File: config.mk
export PLATFORM = ihp-sg13g2
export DESIGN_NAME = rvcpu_run_ctrl
export DESIGN_NICKNAME = d
export VERILOG_FILES = /design/src/rtl/rvcpu_sim_pkg.sv /design/src/rtl/sat_counter.sv /design/src/rtl/rvcpu_run_ctrl.sv
export SDC_FILE = /design/constraint.sdc
export NUM_CORES = 1
export LEC_CHECK = 0
export ABC_AREA = 1
export ABC_CLOCK_PERIOD_IN_PS = 3100
export BUFFER_PORTS_ARGS = -buffer_cell sg13g2_buf_2
export CELL_PAD_IN_SITES_DETAIL_PLACEMENT = 1
export CELL_PAD_IN_SITES_GLOBAL_PLACEMENT = 1
export CORE_MARGIN = 20
export CORE_UTILIZATION = 39
export CTS_CLUSTER_SIZE = 6
export DETAILED_ROUTE_END_ITERATION = 6
export GPL_TIMING_DRIVEN = 0
export PLACE_DENSITY_LB_ADDON = 0.3
export SLEW_MARGIN = 20
export SYNTH_ARGS = -nofsm -noshare
export SYNTH_HDL_FRONTEND = slang
export SYNTH_HIERARCHICAL = 1
export SYNTH_SLANG_ARGS = --single-unit
File: constraint.sdc
create_clock -name clk -period 3.1 [get_ports clk]
set_clock_uncertainty 0.2 [all_clocks]
set_input_delay 0.775 -clock clk [delete_from_list [all_inputs] [get_ports clk]]
set_output_delay 0.775 -clock clk [all_outputs]
set_load 0.02 [all_outputs]
File: src/rtl/rvcpu_sim_pkg.sv
// rtl/rvcpu_sim_pkg.sv - shared run-control state encoding and tohost constants
package rvcpu_sim_pkg;

  typedef enum logic [2:0] {
    ST_HOLD    = 3'd0,
    ST_RUN     = 3'd1,
    ST_PASS    = 3'd2,
    ST_FAIL    = 3'd3,
    ST_TIMEOUT = 3'd4
  } run_state_t;

  localparam logic [31:0] TOHOST_ADDR_DEFAULT = 32'h0000_1000;
  localparam logic [31:0] PASS_CODE           = 32'h0000_0001;

endpackage

File: src/rtl/sat_counter.sv
// rtl/sat_counter.sv - up-counter that sticks at all-ones; clr has priority over en
module sat_counter #(
  parameter int W = 8
) (
  input  logic         clk,
  input  logic         rst,
  input  logic         clr,
  input  logic         en,
  output logic [W-1:0] cnt
);

  logic [W-1:0] cnt_q;
  logic [W-1:0] cnt_d;

  always_comb begin
    cnt_d = cnt_q;
    if (clr) begin
      cnt_d = '0;
    end else if (en && (cnt_q != {W{1'b1}})) begin
      cnt_d = cnt_q + 1'b1;
    end
  end

  always_ff @(posedge clk or posedge rst) begin
    if (rst) begin
      cnt_q <= '0;
    end else begin
      cnt_q <= cnt_d;
    end
  end

  assign cnt = cnt_q;

endmodule

File: src/rtl/rvcpu_run_ctrl.sv
// rtl/rvcpu_run_ctrl.sv - holds the core in reset, runs it, and watches tohost for the verdict
module rvcpu_run_ctrl
  import rvcpu_sim_pkg::*;
#(
  parameter int                RST_CYCLES     = 2,
  parameter int                TIMEOUT_CYCLES = 1000,
  parameter int                CNT_W          = 32,
  parameter int                ADDR_W         = 32,
  parameter int                DATA_W         = 32,
  parameter logic [ADDR_W-1:0] TOHOST_ADDR    = ADDR_W'(TOHOST_ADDR_DEFAULT)
) (
  input  logic              clk,
  input  logic              rst,
  input  logic              restart,
  input  logic              instr_retire,
  input  logic              mem_we,
  input  logic [ADDR_W-1:0] mem_addr,
  input  logic [DATA_W-1:0] mem_wdata,
  output logic              cpu_rst,
  output logic              done,
  output logic              pass,
  output logic              timeout,
  output logic [DATA_W-2:0] fail_code,
  output logic [CNT_W-1:0]  cycle_cnt,
  output logic [CNT_W-1:0]  retire_cnt
);

  localparam logic [CNT_W-1:0]  HOLD_LAST = CNT_W'(RST_CYCLES - 1);
  localparam logic [CNT_W-1:0]  RUN_LAST  = CNT_W'(TIMEOUT_CYCLES - 1);
  localparam logic [DATA_W-1:0] PASS_VAL  = DATA_W'(PASS_CODE);

  run_state_t        state_q, state_d;
  logic [DATA_W-2:0] fail_code_q, fail_code_d;
  logic [CNT_W-1:0]  hold_cnt;
  logic              tohost_hit;
  logic              hold_en, cycle_en, retire_en;

  always_comb begin
    state_d     = state_q;
    fail_code_d = fail_code_q;
    tohost_hit  = mem_we && (mem_addr == TOHOST_ADDR);
    case (state_q)
      ST_HOLD: begin
        if (hold_cnt == HOLD_LAST) state_d = ST_RUN;
      end
      ST_RUN: begin
        // A verdict store in the last RUN cycle beats the timeout.
        if (tohost_hit && (mem_wdata == PASS_VAL)) begin
          state_d = ST_PASS;
        end else if (tohost_hit && mem_wdata[0]) begin
          state_d     = ST_FAIL;
          fail_code_d = mem_wdata[DATA_W-1:1];
        end else if (cycle_cnt == RUN_LAST) begin
          state_d = ST_TIMEOUT;
        end
      end
      ST_PASS, ST_FAIL, ST_TIMEOUT: state_d = state_q;
      default: state_d = ST_HOLD;
    endcase
    if (restart) begin
      state_d     = ST_HOLD;
      fail_code_d = '0;
    end
  end

  always_ff @(posedge clk or posedge rst) begin
    if (rst) begin
      state_q     <= ST_HOLD;
      fail_code_q <= '0;
    end else begin
      state_q     <= state_d;
      fail_code_q <= fail_code_d;
    end
  end

  // cycle_cnt stops on the cycle the run ends, so it freezes at the last RUN index.
  assign hold_en   = (state_q == ST_HOLD) && !restart;
  assign cycle_en  = (state_q == ST_RUN) && (state_d == ST_RUN);
  assign retire_en = (state_q == ST_RUN) && instr_retire && !restart;

  sat_counter #(.W(CNT_W)) u_hold_cnt (
    .clk (clk),
    .rst (rst),
    .clr (restart),
    .en  (hold_en),
    .cnt (hold_cnt)
  );

  sat_counter #(.W(CNT_W)) u_cycle_cnt (
    .clk (clk),
    .rst (rst),
    .clr (restart),
    .en  (cycle_en),
    .cnt (cycle_cnt)
  );

  sat_counter #(.W(CNT_W)) u_retire_cnt (
    .clk (clk),
    .rst (rst),
    .clr (restart),
    .en  (retire_en),
    .cnt (retire_cnt)
  );

  assign cpu_rst   = (state_q != ST_RUN);
  assign done      = (state_q == ST_PASS) || (state_q == ST_FAIL) || (state_q == ST_TIMEOUT);
  assign pass      = (state_q == ST_PASS);
  assign timeout   = (state_q == ST_TIMEOUT);
  assign fail_code = fail_code_q;

endmodule
==> results.toml, run 1 <==
[logic_synthesis]
synth_area_sq_um = 13900
ys.flop_type = "dfrbpq_1"
syn_inst = 1063
synth_top_cell_by_area = "dfrbpq_1"
ys_seq_area_share_pct = 45.8
synth_most_common_cell = "nand2_1"
ys_seq_elements = 130
synth_top_cells_by_count = "nand2_1 (275), nor2_1 (155), nand3_1 (134)"
synth_top_area_share_pct = 45.8
synthesis.nets = 1132
ys_types = 22
syn_avg_cell_area_sq_um = 13.1
ys_warn_count = 6
ys_top_cells_by_area = "dfrbpq_1 (46%), nand2_1 (14%), nand3_1 (8.8%)"

[clock_network]
cts_buffers = 49
clockRootBuffer = "buf_8"
cts.clk_slew.worst_paths_ps = 40
htreeDepth = 5
cts_tree = "done"
clkSinkCount = 130
cts_hold_buf = 0
insertion_delay_ps = 400
clk_path_buf_depth = 3

[status]
status = "finished, violations left"
violations = "max-fanout violations, negative setup slack"

[timing]
period_minus_slack_ps = 3400
worst_slew_pin_slew_ps = 319
hold_viol = 0
finalSetupViolCount = 86
slew_headroom_pct = 87.3
worst_slack_ps = -305
slew_viol_final = 0
fmax_mhz = 294
grt_setup_unrepaired = "yes"
period_share_pct = 110
drv_fanout = 1
hold_ws_ps = 94.1

[routing]
wl_metal2_mm = 29.9
vias_per_cell = 6.57
drt-wirelength-per-cell_microns = 35.5
dr.pass1.iters = 5
vias = 10900
wl_metal4_mm = 7.33
first_iter_violations = 947
ant_nets = 0
drc = 0
routed_wl_mm = 58.7
detailroute.wirelength.metal3_mm = 21.4

[global_routing]
overflow = 0
track_usage_pct = 13.8
grt_pass1_wl_mm = 81.0
grt_max_degree = 17
grt_pass1_vias = 10500
antenna_found_initial = 0

[setup_path]
startpoint_type = "flip-flop"
critical_path_class = "flip-flop to flip-flop"
cp.arrival_ps = 3480
cp.required_ps = 3170
timing.rr.start = "u_retire_cnt/cnt[1]"
crit_start = "u_retire_cnt/cnt[1]"
critical_path.most_common_cell = "buf_1"
r2r_slack_ps = -300
cp_slowest_stage_delay_ps = 210
cp-end-kind = "flip-flop"
crit_fanout = 3
cpMaxStageDelayCell = "dfrbpq_2"

[power]
p_leak_nw = 794
power.switching_w = 0.000897
pwr-share-seq_pct = 47.2
ir_drop_uv = 3100
clockPowerShare_pct = 46.7
intPower_w = 0.00394
p_per_area_nw_per_um2 = 227
combPwrFrac_pct = 6.1
swShare_pct = 18.5

[die]
num_rows = 49
die_h_microns = 229
coreArea_sq_um = 34900
die_w_microns = 229
io_pins = 168
start_util_pct = 39.9
die-area_sq_um = 52300
n_tap_cell = 0

[place]
dp.cells = 1303
gp_congestion = 0.588
portBuffers = 167
place_hpwl_mm = 29.3
pre_cts_ws_ps = -887

[cells_and_area]
finish.net_count = 1722
drive_above_1_share_pct = 28.4
final_cells = 1653
diodes = 0
syn2layout_area_growth_pct = 53.5

[min_path]
min_path_type = "flip-flop to flip-flop"
min_from = "fail_code[4]"

[flow_run]
cap_violations = 0
[metrics by stage]
step / total power (W) / TNS (ps) / area (sq um) / utilization, %
after CTS: 0.00468 / 0 / 19900 / 57.0
final: 0.00484 / -11090 / 21300 / 61.2
after global routing: 0.00494 / -30800 / 21300 / 61.2
after global placement: 0.00246 / -45600 / 15400 / 44.2
after floorplan: 0.00238 / 0 / 13900 / -
after detailed placement: 0.00248 / -65890 / 15900 / 45.7
[worst paths after layout]
path | endpoint | depth (start not counted)
max | u_retire_cnt/cnt[17] | 30
min | fail_code[4] | 2
max reg2reg | u_retire_cnt/cnt[17] | 30
min reg2reg | fail_code[4] | 2
max in group asynchronous | u_retire_cnt/cnt[10] | 5
min in group asynchronous | u_hold_cnt/cnt[8] | 3
[critical path: cells and delay by family (launching register included)]
kind | cells | cell delay, ps
xor+xnor | 1 | 110
simple gates | 9 | 1220
buf+inv | 20 | 1510
flops | 1 | 210
[layer usage]
metal   vias up  global-route usage [%]  part of all wire [%]
Metal5        -                       0                  0.11
Metal2     5291                    36.3                    51
Metal1     4763                       -                     -
Metal4       10                    3.11                    12
Metal3      790                    18.1                    36
[power groups by stage]
| stage | logic (W) | registers (W) | clock network, W |
|---|---|---|---|
| 3_3_place_gp | 0.000155 | 0.00231 | 0 |
| 5_1_grt | 0.000308 | 0.00228 | 0.00235 |
| 6_report | 0.000293 | 0.00228 | 0.00226 |
| 3_5_place_dp | 0.000178 | 0.00230 | 0 |
| 2_1_floorplan | 0.0000807 | 0.00230 | 0 |
| 4_1_cts | 0.000190 | 0.00228 | 0.00220 |
[cells in the final DEF (no fill, tap or decap), drive strengths merged, types with 9 or more instances in the layout]
master | Yosys | routed
nand3 | 134 | 134
nand2 | 285 | 285
dfrbpq | 130 | 130
nor2 | 156 | 156
a21oi | 28 | 28
nor3 | 104 | 104
nor4 | 9 | 9
buf | 47 | 635
nand4 | 41 | 41
inv | 104 | 106
[flip-flops by register name, indices dropped and copies added, names as in the netlist]
| name | count |
|---|---|
| u_hold_cnt/cnt | 32 |
| state_q | 3 |
| fail_code | 31 |
| u_retire_cnt/cnt | 32 |
| u_cycle_cnt/cnt | 32 |
[cells by family after synthesis]
logic type	after synthesis	share of synthesized area (%)
AOI/OAI and AO/OA	31	2.02
xor gates and xnor gates	6	0.627
buffers and inverters	151	6.69
DFF	130	45.8
and+or+nand+nor	745	44.8
[layout make-up]
cell class                 count  area [sq um]
fill                        2495         13500
inverter                     104           588
clock buffer                  49          1500
timing repair buffer         540          4960
sequential                   130          6390
buffer                        46           719
multi-input combinational    782          7150
clock inverter                 2          10.9
[timing repair]
action,CTS,global route
gates cloned,0,0
pin swaps,49,81
setup endpoints to repair,96,96
setup buffers,326,125
resized for setup,44,242
Power figures use the tool's default switching activity.
==> run 2: changes to the inputs <==
Settings changed: MAX_ROUTING_LAYER set to Metal4.
==> run 2 against run 1 <==
  * The run still ends with max-fanout violations, negative setup slack unresolved
  * Highest routed layer is now Metal4
  * Sequential power is essentially flat
  * Combinational power rose by 2%
  * Sequential share of layout area increased by 0.082 points
  * Clock power about the same
  * Critical endpoint is now u_retire_cnt/cnt[5]
==> results.toml, run 2 (synthesis gave the netlist of run 1 again) <==
[place]
place_hpwl_mm = 29.3
gp_congestion = 0.741
pre_cts_ws_ps = -887
portBuffers = 167
postPlaceCellArea_sq_um = 15900

[routing]
ant_nets = 0
routed_wl_mm = 58.5
first_iter_violations = 909
drc = 0
wl_metal4_mm = 6.42
dr.pass1.iters = 5
detailroute.wirelength.metal3_mm = 21.5
vias = 10900
drt-wirelength-per-cell_microns = 35.4
wl_metal2_mm = 30.6
vias_per_cell = 6.62

[die]
n_tap_cell = 0
start_util_pct = 39.9
die_w_microns = 229
die-area_sq_um = 52300
die_h_microns = 229
coreArea_sq_um = 34900
num_rows = 49
io_pins = 168

[setup_path]
cp-end-kind = "flip-flop"
startpoint_type = "flip-flop"
cp.required_ps = 3160
critical_path.most_common_cell = "buf_1"
crit_fanout = 3
cp_slowest_stage_delay_ps = 200
cp.arrival_ps = 3500
timing.rr.start = "u_retire_cnt/cnt[2]"
crit_start = "u_retire_cnt/cnt[2]"
cpMaxStageDelayCell = "dfrbpq_2"
critical_path_class = "flip-flop to flip-flop"

[cells_and_area]
drive_above_1_share_pct = 28.1
nFillCells = 2500
design_area_sq_um = 21300
final_cell_mix = "buf_1 (354), buf_2 (192), nand2_1 (170)"
diodes = 0
syn2layout_area_growth_pct = 53.1
finish.net_count = 1722
final_common_cell = "buf_1"

[min_path]
min_path_type = "flip-flop to flip-flop"
min_from = "fail_code[4]"

[timing]
slew_viol_final = 0
finalSetupViolCount = 88
period_share_pct = 111
drv_fanout = 1
worst_slew_pin_slew_ps = 332
grt_setup_unrepaired = "yes"
hold_viol = 0
slew_headroom_pct = 86.8
period_minus_slack_ps = 3430
worst_slack_ps = -335
fmax_mhz = 291

[clock_network]
cts_buffers = 49
cts_hold_buf = 0
clk_path_buf_depth = 3
clkSinkCount = 130
htreeDepth = 5
insertion_delay_ps = 390
cts.clk_slew.worst_paths_ps = 40
clockRootBuffer = "buf_8"
cts_tree = "done"

[power]
p_leak_nw = 799
p_per_area_nw_per_um2 = 228
ir_drop_uv = 4380

[global_routing]
track_usage_pct = 19.1
antenna_found_initial = 0
grt_pass1_vias = 10600
grt_max_degree = 17
grt_pass1_wl_mm = 81.3
overflow = 0

[status]
violations = "max-fanout violations, negative setup slack"
status = "finished, violations left"

[flow_run]
cap_violations = 0
## run 2: worst paths after layout
| path | endpoint | cells after the start | slack (ps) |
|---|---|---|---|
| max | u_retire_cnt/cnt[5] | 35 | -330 |
| min | fail_code[4] | 2 | 90 |
| max reg2reg | u_retire_cnt/cnt[5] | 35 | -330 |
| min reg2reg | fail_code[4] | 2 | 90 |
| max in group asynchronous | u_retire_cnt/cnt[10] | 5 | 1340 |
| min in group asynchronous | u_hold_cnt/cnt[8] | 3 | 610 |
## run 2: per-stage QoR
stage	power (W)	util, %	hold WS (ps)	instances	setup TNS [ps]
after floorplan	0.00238	-	72.6	1063	0
after global placement	0.00246	44.2	83.8	1230	-45600
after detailed placement	0.00248	45.7	86.0	1303	-65890
after CTS	0.00468	57.0	94.5	1666	0
after global routing	0.00494	61.0	111	1653	-31230
final	0.00484	61.0	94.2	1653	-12570
## run 2: what timing repair did
item	4_1_cts	5_1_grt
endpoints found under the setup margin	96	96
pin swaps	49	71
resized for setup	44	236
gates cloned	0	0
setup buffers	326	89
## run 2: layout make-up
class                           count  area [sq um]  area share, %
Timing Repair Buffer              540          4940           23.2
Clock buffer                       49          1500           7.07
Multi-Input combinational cell    782          7150           33.6
Inverter                          104           586           2.76
Clock inverter                      2          10.9         0.0512
Sequential cell                   130          6390           30.1
Buffer                             46           689           3.24
## run 2: power breakdown
part	switching [W]	total, W	internal (W)
clock network	0.000726	0.00226	0.00153
logic	0.000164	0.000299	0.000134
registers	0.00000457	0.00229	0.00228
## run 2: worst max-delay path: cells and delay by family (launching register included)
kind	cells	cell delay [ps]
flops	1	200
buf+inv	29	2290
simple gates	6	620
## run 2: metal layers
| layer | up-vias | GRT usage (%) | part of all wire, % |
|---|---|---|---|
| Metal5 | - | - | 0 |
| Metal4 | 0 | 3.13 | 11 |
| Metal3 | 793 | 18.1 | 37 |
| Metal2 | 5392 | 36.4 | 52 |
| Metal1 | 4761 | - | - |
==> run 3: changes to the inputs <==
Settings changed: ABC_CLOCK_PERIOD_IN_PS 3100 to 3030, GPL_TIMING_DRIVEN 0 to not set.
Clock period 3.1 ns to 3.03 ns, I/O delays scaled along.
==> run 3 against run 2 <==
  * The run still ends with max-fanout violations, negative setup slack unresolved
  * Sequential cell count is the same
  * Clock-buffer cell count stayed put
  * Highest routed layer unchanged
  * Combinational power down 26%
  * First-iteration DRC count is 64% lower
  * Total power is 1.3% lower
  * Largest cell class unchanged
  * Non-clock buffer count decreased by 247
==> results.toml, run 3 (synthesis gave the netlist of run 1 again) <==
[clock_network]
clockRootBuffer = "buf_8"
clk_path_buf_depth = 3
cts_hold_buf = 0
cts_tree = "done"
htreeDepth = 5
cts.clk_slew.worst_paths_ps = 30
clkSinkCount = 130
cts_buffers = 49
insertion_delay_ps = 370

[power]
intPower_w = 0.00399
p_leak_nw = 984
ir_drop_uv = 5370
pwr-share-seq_pct = 48.9
clockPowerShare_pct = 46.5
combPwrFrac_pct = 4.6
power.switching_w = 0.000787
p_per_area_nw_per_um2 = 261
swShare_pct = 16.5

[setup_path]
cp_cell_sequence = "nand2_2 -> nor3_2 -> nand4_1 -> nor3_2 -> nand4_1 -> nor3_2 -> nand4_1 -> nor3_2 -> nand4_1 -> nor3_2 -> nand4_1 -> buf_2 -> nor3_2 -> nand3_1 -> nand2_2 -> nand2_2 -> buf_8 -> buf_8 -> nand2_1 -> nand2_1"
crit_end = "u_hold_cnt/cnt[7]"
cp.required_ps = 3070
cp_slowest_stage_delay_ps = 210
critical_path.most_common_cell = "nor3_2"
timing.rr.start = "u_hold_cnt/cnt[0]"
cpMaxStageDelayCell = "nand4_1"
r2r_slack_ps = -80
rr_worst_depth = 20
cp-end-kind = "flip-flop"
crit_fanout = 5
critPathTopFamily = "simple AND/OR/NAND/NOR gates"
startpoint_type = "flip-flop"
crit_start = "u_hold_cnt/cnt[0]"
reg2reg_to = "u_hold_cnt/cnt[7]"
path_buf_inv = 3
critical_path_class = "flip-flop to flip-flop"
cp.arrival_ps = 3150
worst-path-stages = 20

[cells_and_area]
final_common_cell = "nand2_1"
finish.net_count = 1475
diodes = 0
final_cells = 1406
drive_above_1_share_pct = 22.2
final_cell_mix = "nand2_1 (243), buf_2 (179), nor2_1 (155)"
syn2layout_area_growth_pct = 31.9

[routing]
ant_nets = 0
routed_wl_mm = 37.7
vias = 8210
drt-wirelength-per-cell_microns = 26.8
vias_per_cell = 5.84
dr.pass1.iters = 5
first_iter_violations = 331
drc = 0

[status]
status = "finished, violations left"
violations = "max-fanout violations, negative setup slack"

[global_routing]
grt_max_degree = 17
grt_pass1_vias = 8494
antenna_found_initial = 0
track_usage_pct = 12.6
overflow = 0
grt_pass1_wl_mm = 56.4

[timing]
period_minus_slack_ps = 3110
slew_headroom_pct = 88.3
period_share_pct = 103
drv_fanout = 1
slew_viol_final = 0
worst_slew_pin_slew_ps = 292
hold_ws_ps = 93.5
fmax_mhz = 322
worst_slack_ps = -76.8
hold_viol = 0
finalSetupViolCount = 23
grt_setup_unrepaired = "yes"

[flow_run]
cap_violations = 0

[die]
coreArea_sq_um = 34900
io_pins = 168
start_util_pct = 39.9
n_tap_cell = 0
die_h_microns = 229
num_rows = 49
die-area_sq_um = 52300
die_w_microns = 229

[place]
dp.cells = 1316
portBuffers = 167
place_hpwl_mm = 28.0
gp_congestion = 0.729

[min_path]
min_path_type = "flip-flop to flip-flop"
[run 3: cell types whose count changed in the layout (fill, tap and decap cells not counted), sizes merged]
cell / before / now
buf: 635 / 388
[run 3: how the worst min path moves through the flow]
stage	from	slack (ps)	end	cells after the start
floorplan	u_hold_cnt/cnt[31]	70	u_hold_cnt/cnt[31]	2
global placement	fail_code[16]	90	fail_code[16]	2
detailed placement	fail_code[2]	90	fail_code[2]	2
CTS	fail_code[11]	100	fail_code[11]	2
global route	fail_code[11]	110	fail_code[11]	2
finish	fail_code[2]	90	fail_code[2]	2
[run 3: per-stage QoR]
stage	utilization (%)	setup slack [ps]	setup TNS (ps)	instance area, sq um	power [W]
CTS	50.5	16.0	0	17600	0.00475
global placement	46.1	156	0	16100	0.00253
floorplan	-	37.8	0	13900	0.00244
global route	52.6	-313	-11620	18300	0.00489
finish	52.6	-76.8	-325	18300	0.00478
detailed placement	46.1	-52.5	-392	16100	0.00253
[run 3: final cells by class]
class,instances,area (sq um)
inverter,104,566
sequential,130,6380
clock inverter,2,10.9
multi-input combinational,782,6710
fill,2583,16500
clock buffer,49,1500
timing repair buffer,339,3160
[run 3: tightest hold or removal path: stages, from the launching register on]
cell	delay [ps]
dfrbpq_1	170
nand3_1	40
nand2_1	40
[run 3: timing repair]
item / 4_1_cts / 5_1_grt
pin swaps: 1 / 19
setup buffers: 3 / 36
cloned: 0 / 0
endpoints found under the hold margin: 0 / 0
setup endpoints to repair: 14 / 92
gates resized for setup: 0 / 76
[run 3: power by group through the flow]
| stage | clock network (W) | registers [W] | logic (W) |
|---|---|---|---|
| 2_1_floorplan | 0 | 0.00236 | 0.0000826 |
| 3_3_place_gp | 0 | 0.00236 | 0.000171 |
| 3_5_place_dp | 0 | 0.00236 | 0.000174 |
| 4_1_cts | 0.00224 | 0.00234 | 0.000175 |
| 5_1_grt | 0.00232 | 0.00234 | 0.000238 |
| 6_report | 0.00222 | 0.00234 | 0.000220 |
[run 3: metal layers]
| metal | track usage (%) | vias up | routed length [microns] |
|---|---|---|---|
| Metal5 | - | - | 0 |
| Metal4 | 0 | 0 | 484 |
| Metal3 | 14.3 | 100 | 15900 |
| Metal2 | 23.2 | 3836 | 21300 |
| Metal1 | - | 4274 | - |
